--- src/rtl/c17_pkg.sv ---
// Shared types and constants for the registered c17 benchmark wrapper.
package c17_pkg;

  localparam int C17_NUM_IN  = 5;
  localparam int C17_NUM_OUT = 2;
  localparam int C17_LATENCY = 2;

  localparam logic [C17_NUM_IN-1:0]  C17_RST_IN  = 5'b0;
  localparam logic [C17_NUM_OUT-1:0] C17_RST_OUT = 2'b0;

  // Primary inputs, named after the original netlist nets, MSB = N1.
  typedef struct packed {
    logic n1;
    logic n2;
    logic n3;
    logic n6;
    logic n7;
  } c17_in_t;

  // Primary outputs, MSB = N22.
  typedef struct packed {
    logic po0;
    logic po1;
  } c17_out_t;

endpackage

--- src/rtl/c17_if.sv ---
// Pin bundle of the c17 wrapper: five primary inputs, two registered outputs.
interface c17_if;
  logic input_0;
  logic input_1;
  logic input_2;
  logic input_3;
  logic input_4;
  logic po0;
  logic po1;

  // Stimulus side drives vectors and observes results.
  modport master (
    output input_0, input_1, input_2, input_3, input_4,
    input  po0, po1
  );

  // Design side consumes vectors and drives results.
  modport slave (
    input  input_0, input_1, input_2, input_3, input_4,
    output po0, po1
  );
endinterface

--- src/rtl/c17_comb.sv ---
// Combinational ISCAS-85 c17 netlist: six explicit NAND2 instances,
// at most three gate levels from any input to any output.
module c17_comb (
  input  logic N1,
  input  logic N2,
  input  logic N3,
  input  logic N6,
  input  logic N7,
  output logic N22,
  output logic N23
);
  logic w_n10;
  logic w_n11;
  logic w_n16;
  logic w_n19;

  // Level 1
  c17_nand2 u_g10 (.i_a(N1),    .i_b(N3),    .o_y(w_n10));
  c17_nand2 u_g11 (.i_a(N3),    .i_b(N6),    .o_y(w_n11));
  // Level 2
  c17_nand2 u_g16 (.i_a(N2),    .i_b(w_n11), .o_y(w_n16));
  c17_nand2 u_g19 (.i_a(w_n11), .i_b(N7),    .o_y(w_n19));
  // Level 3
  c17_nand2 u_g22 (.i_a(w_n10), .i_b(w_n16), .o_y(N22));
  c17_nand2 u_g23 (.i_a(w_n16), .i_b(w_n19), .o_y(N23));
endmodule

--- src/rtl/c17_nand2.sv ---
// Two-input NAND leaf cell; kept as its own module so every gate of the
// netlist is a distinct instance for fault and benchmark tooling.
module c17_nand2 (
  input  logic i_a,
  input  logic i_b,
  output logic o_y
);
  assign o_y = ~(i_a & i_b);
endmodule

--- src/rtl/c17_top.sv ---
// Registered c17 wrapper: input flops -> NAND netlist -> output flops.
// Two-edge latency, one vector per cycle, synchronous active-high reset.
// Reset values equal the netlist response to all-zero inputs, so the
// pipeline is self-consistent coming out of reset.
module c17_top
  import c17_pkg::*;
(
  input  logic clock,
  input  logic reset,
  c17_if.slave bus
);
  c17_in_t  r_in_q;
  c17_out_t r_out;
  c17_in_t  w_in;
  logic     w_n22;
  logic     w_n23;

  assign w_in = '{n1: bus.input_0, n2: bus.input_1, n3: bus.input_2,
                  n6: bus.input_3, n7: bus.input_4};

  // Stage 1: capture the primary inputs; reset wins over capture.
  always_ff @(posedge clock) begin
    if (reset) r_in_q <= c17_in_t'(C17_RST_IN);
    else       r_in_q <= w_in;
  end

  c17_comb u_comb (
    .N1  (r_in_q.n1),
    .N2  (r_in_q.n2),
    .N3  (r_in_q.n3),
    .N6  (r_in_q.n6),
    .N7  (r_in_q.n7),
    .N22 (w_n22),
    .N23 (w_n23)
  );

  // Stage 2: register the netlist outputs; reset discards in-flight results.
  always_ff @(posedge clock) begin
    if (reset) r_out <= c17_out_t'(C17_RST_OUT);
    else       r_out <= '{po0: w_n22, po1: w_n23};
  end

  assign bus.po0 = r_out.po0;
  assign bus.po1 = r_out.po1;
endmodule

--- src/flat_wrapper.sv ---
// flat-port wrapper written by rule: the top's interface ports become plain ports
module c17_top_flat import c17_pkg::*;
  (clock, reset, bus_input_0, bus_input_1, bus_input_2, bus_input_3, bus_input_4, bus_po0, bus_po1);
  c17_if bus_i ();
  input  logic clock;
  input  logic reset;
  input wire logic [$bits(bus_i.input_0)-1:0] bus_input_0;
  input wire logic [$bits(bus_i.input_1)-1:0] bus_input_1;
  input wire logic [$bits(bus_i.input_2)-1:0] bus_input_2;
  input wire logic [$bits(bus_i.input_3)-1:0] bus_input_3;
  input wire logic [$bits(bus_i.input_4)-1:0] bus_input_4;
  output wire logic [$bits(bus_i.po0)-1:0] bus_po0;
  output wire logic [$bits(bus_i.po1)-1:0] bus_po1;
  assign bus_i.input_0 = bus_input_0;
  assign bus_i.input_1 = bus_input_1;
  assign bus_i.input_2 = bus_input_2;
  assign bus_i.input_3 = bus_input_3;
  assign bus_i.input_4 = bus_input_4;
  assign bus_po0 = bus_i.po0;
  assign bus_po1 = bus_i.po1;
  c17_top u_core (.clock(clock), .reset(reset), .bus(bus_i));
endmodule
--- config.mk ---
export PLATFORM = ihp-sg13g2
export DESIGN_NAME = c17_top_flat
export DESIGN_NICKNAME = d
export VERILOG_FILES = /design/src/rtl/c17_pkg.sv /design/src/rtl/c17_if.sv /design/src/rtl/c17_comb.sv /design/src/rtl/c17_nand2.sv /design/src/rtl/c17_top.sv /design/src/flat_wrapper.sv
export SDC_FILE = /design/constraint.sdc
export NUM_CORES = 1
export LEC_CHECK = 0
export CORE_AREA = 22 22 85 88
export DETAILED_ROUTE_END_ITERATION = 8
export DIE_AREA = 0 0 107 110
export DONT_BUFFER_PORTS = 1
export PLACE_DENSITY_LB_ADDON = 0.12
export SLEW_MARGIN = 40
export SYNTH_ARGS = -nofsm -noshare
export SYNTH_HDL_FRONTEND = slang
export SYNTH_SLANG_ARGS = --single-unit
--- constraint.sdc ---
create_clock -name clock -period 0.8 [get_ports clock]
set_input_delay 0.04 -clock clock [delete_from_list [all_inputs] [get_ports clock]]
set_output_delay 0.04 -clock clock [all_outputs]
set_load 0.03 [all_outputs]
==> metrics.cfg <==
[status]
status = finished, final reports clean

[min_path]
hp-start = reset
hold_class = in2reg

[clocking]
clkTransAtPathRegs_ps = 50
ctsLongestPathBuffers = 2
htree_num_levels = 1
cts_root_buf = buf_2
postCtsResizedCells = 0
numCtsBuffers = 3
clk_latency_ps = 150
clock_sinks = 7
tritoncts = built

[setup_path]
cp-start-kind = input pin
r2r-start = u_core.r_in_q[1]
crit_slowest_cell = dlygate4sd3_1
crit_fanout = 6
arrival_ps = 600
worstSetupPathType = in2reg
cp-startpoint = reset
cp_num_buf_inv = 1
worst_path_largest_cell_delay_ps = 440
required_ps = 820
crit_chain = dlygate4sd3_1 > nor3_1
cp_top_family = buffers and inverters
endpoint_kind = register
reg2reg_setup_slack_ps = 330

[timing]
fin_setup_tns_ps = 0
fin_crit_sh_pct = 71.9
finalSetupViolCount = 0
drv_fanout = 0
rsz0062_at_grt = no
hold_viol = 0
worstMarginPinSlew_ps = 140
slew_viol_final = 0
fin_crit_ps = 575
maxSlewHeadroom_pct = 94.4
clock-skew-final_ps = 2.74
clock.fmax_ghz = 1.74
hold_ws_ps = 26.2

[logic_synthesis]
yosys_warnings = 1
synth_cells = 19
seq_area_frac_synth_pct = 75.9
ys_types = 9
synth_area_um2 = 452
ys_ff_latch = 7
synth_area_per_cell_um2 = 23.8

[final_layout]
n_antenna_cell = 0
finish.utilization_pct = 15.5
syn_to_final_growth_pct = 38.6
nets = 43
nFillCells = 309
drive_gt1_share_pct = 8.57
finalNonFillerCells = 35

[floorplan]
die_h_um = 110
coreArea_mm2 = 0.00404
start_util_pct = 11.2
die_x_um = 107
die-area_mm2 = 0.0118
rows = 17
pin_count = 9
n_tap_cell = 0

[routing]
ant_nets = 0
vias_per_cell = 4.06
vias = 142
dr.pass1.iters = 2
wl_per_cell_um = 20.9
drc = 0
drt_iter0_drc = 17
wl_um = 731

[flow_run]
drv_cap = 0

[global_route]
antenna_found_initial = 0
grt_pass1_wl_um = 1120
grt_max_degree = 7
globalRouteTotalUtil_pct = 1.10
first_global_vias = 154
overflow = 0

[pwr]
power.leakage_nw = 213
power.density_mw_per_mm2 = 1100
p_total_mw = 0.689
vdd_ir_drop_max_uv = 2470

[placed_design]
port-buffer-count = 0
gp_congestion = 0.465
placedCellCount = 25

==> final cells by class <==
cell class	count	area, um2	share of cell area (%)
sequential	7	343	54.8
tie	7	50.8	8.12
clock inverter	1	5.44	0.870
multi-input combinational	11	102	16.2
clock buffer	3	27.2	4.35
timing repair buffer	6	98.0	15.7
==> timing repair <==
| item | 4_1_cts | 5_1_grt |
|---|---|---|
| setup buffers | 0 | 0 |
| hold buffers | 6 | 0 |
| endpoints found under the hold margin | 6 | 0 |
==> final timing paths <==
| check | depth (start not counted) | endpoint |
|---|---|---|
| setup / recovery | 2 | u_core.bus.po1 |
| hold / removal | 2 | u_core.bus.po0 |
| setup reg to reg | 2 | u_core.bus.po1 |
| hold reg to reg | 2 | u_core.bus.po1 |
==> synth_stat cells, drive strengths merged <==
library cell,n,share of area [%]
nor2,1,1.6
tiehi,1,1.6
nand3b,1,2.8
nor2b,5,10
o21ai,1,2.0
nand2b,1,2.0
dfrbpq,7,76
nor3,1,2.0
and2,1,2.0
==> power breakdown <==
group          switching (mW)  internal, mW
sequential            0.00897         0.490
combinational          0.0107        0.0248
clock                  0.0765        0.0776
==> layer usage <==
layer   track usage (%)  wire, um  vias up  part of all wire, %
Metal3             1.78       259        2                   35
Metal2             2.70       468       50                   64
Metal1                -         -       90                    -
Metal4                0         3        0                 0.41
Metal5                0         0        -                    0
==> worst reg2reg max path: cells and delay by family, from the launching register on <==
kind	cells	stage delay, ps
DFF	1	180
and+or+nand+nor	2	170
==> registers in the layout (all words and copies together) (netlist names) <==
name            flops
u_core.bus.po1      1
u_core.r_in_q       5
u_core.bus.po0      1
==> placed cells by master (no fill, tap or decap) <==
master / count
nand2b_1: 1
nand3b_1: 1
nor2b_1: 5
buf_2: 3
inv_1: 1
o21ai_1: 1
dlygate4sd3_1: 6
nor2_1: 1
tiehi: 7
dfrbpq_1: 7
nor3_1: 1
and2_1: 1
==> kinds of logic (layout without fill, tap and decap cells) <==
logic type / after synthesis / after routing / share of synthesized area [%]
buffers and inverters: 0 / 10 / 0
other: 1 / 7 / 1.61
DFF: 7 / 7 / 75.9
and+or+nand+nor: 10 / 10 / 20.5
AOI/OAI and AO/OA: 1 / 1 / 2.01
==> per-stage QoR <==
stage / cell area [um2] / setup WS (ps)
finish: 626 / 225
detailed placement: 495 / 329
global placement: 495 / 343
global route: 626 / 211
floorplan: 495 / 363
CTS: 626 / 217
Power figures use the tool's default switching activity.
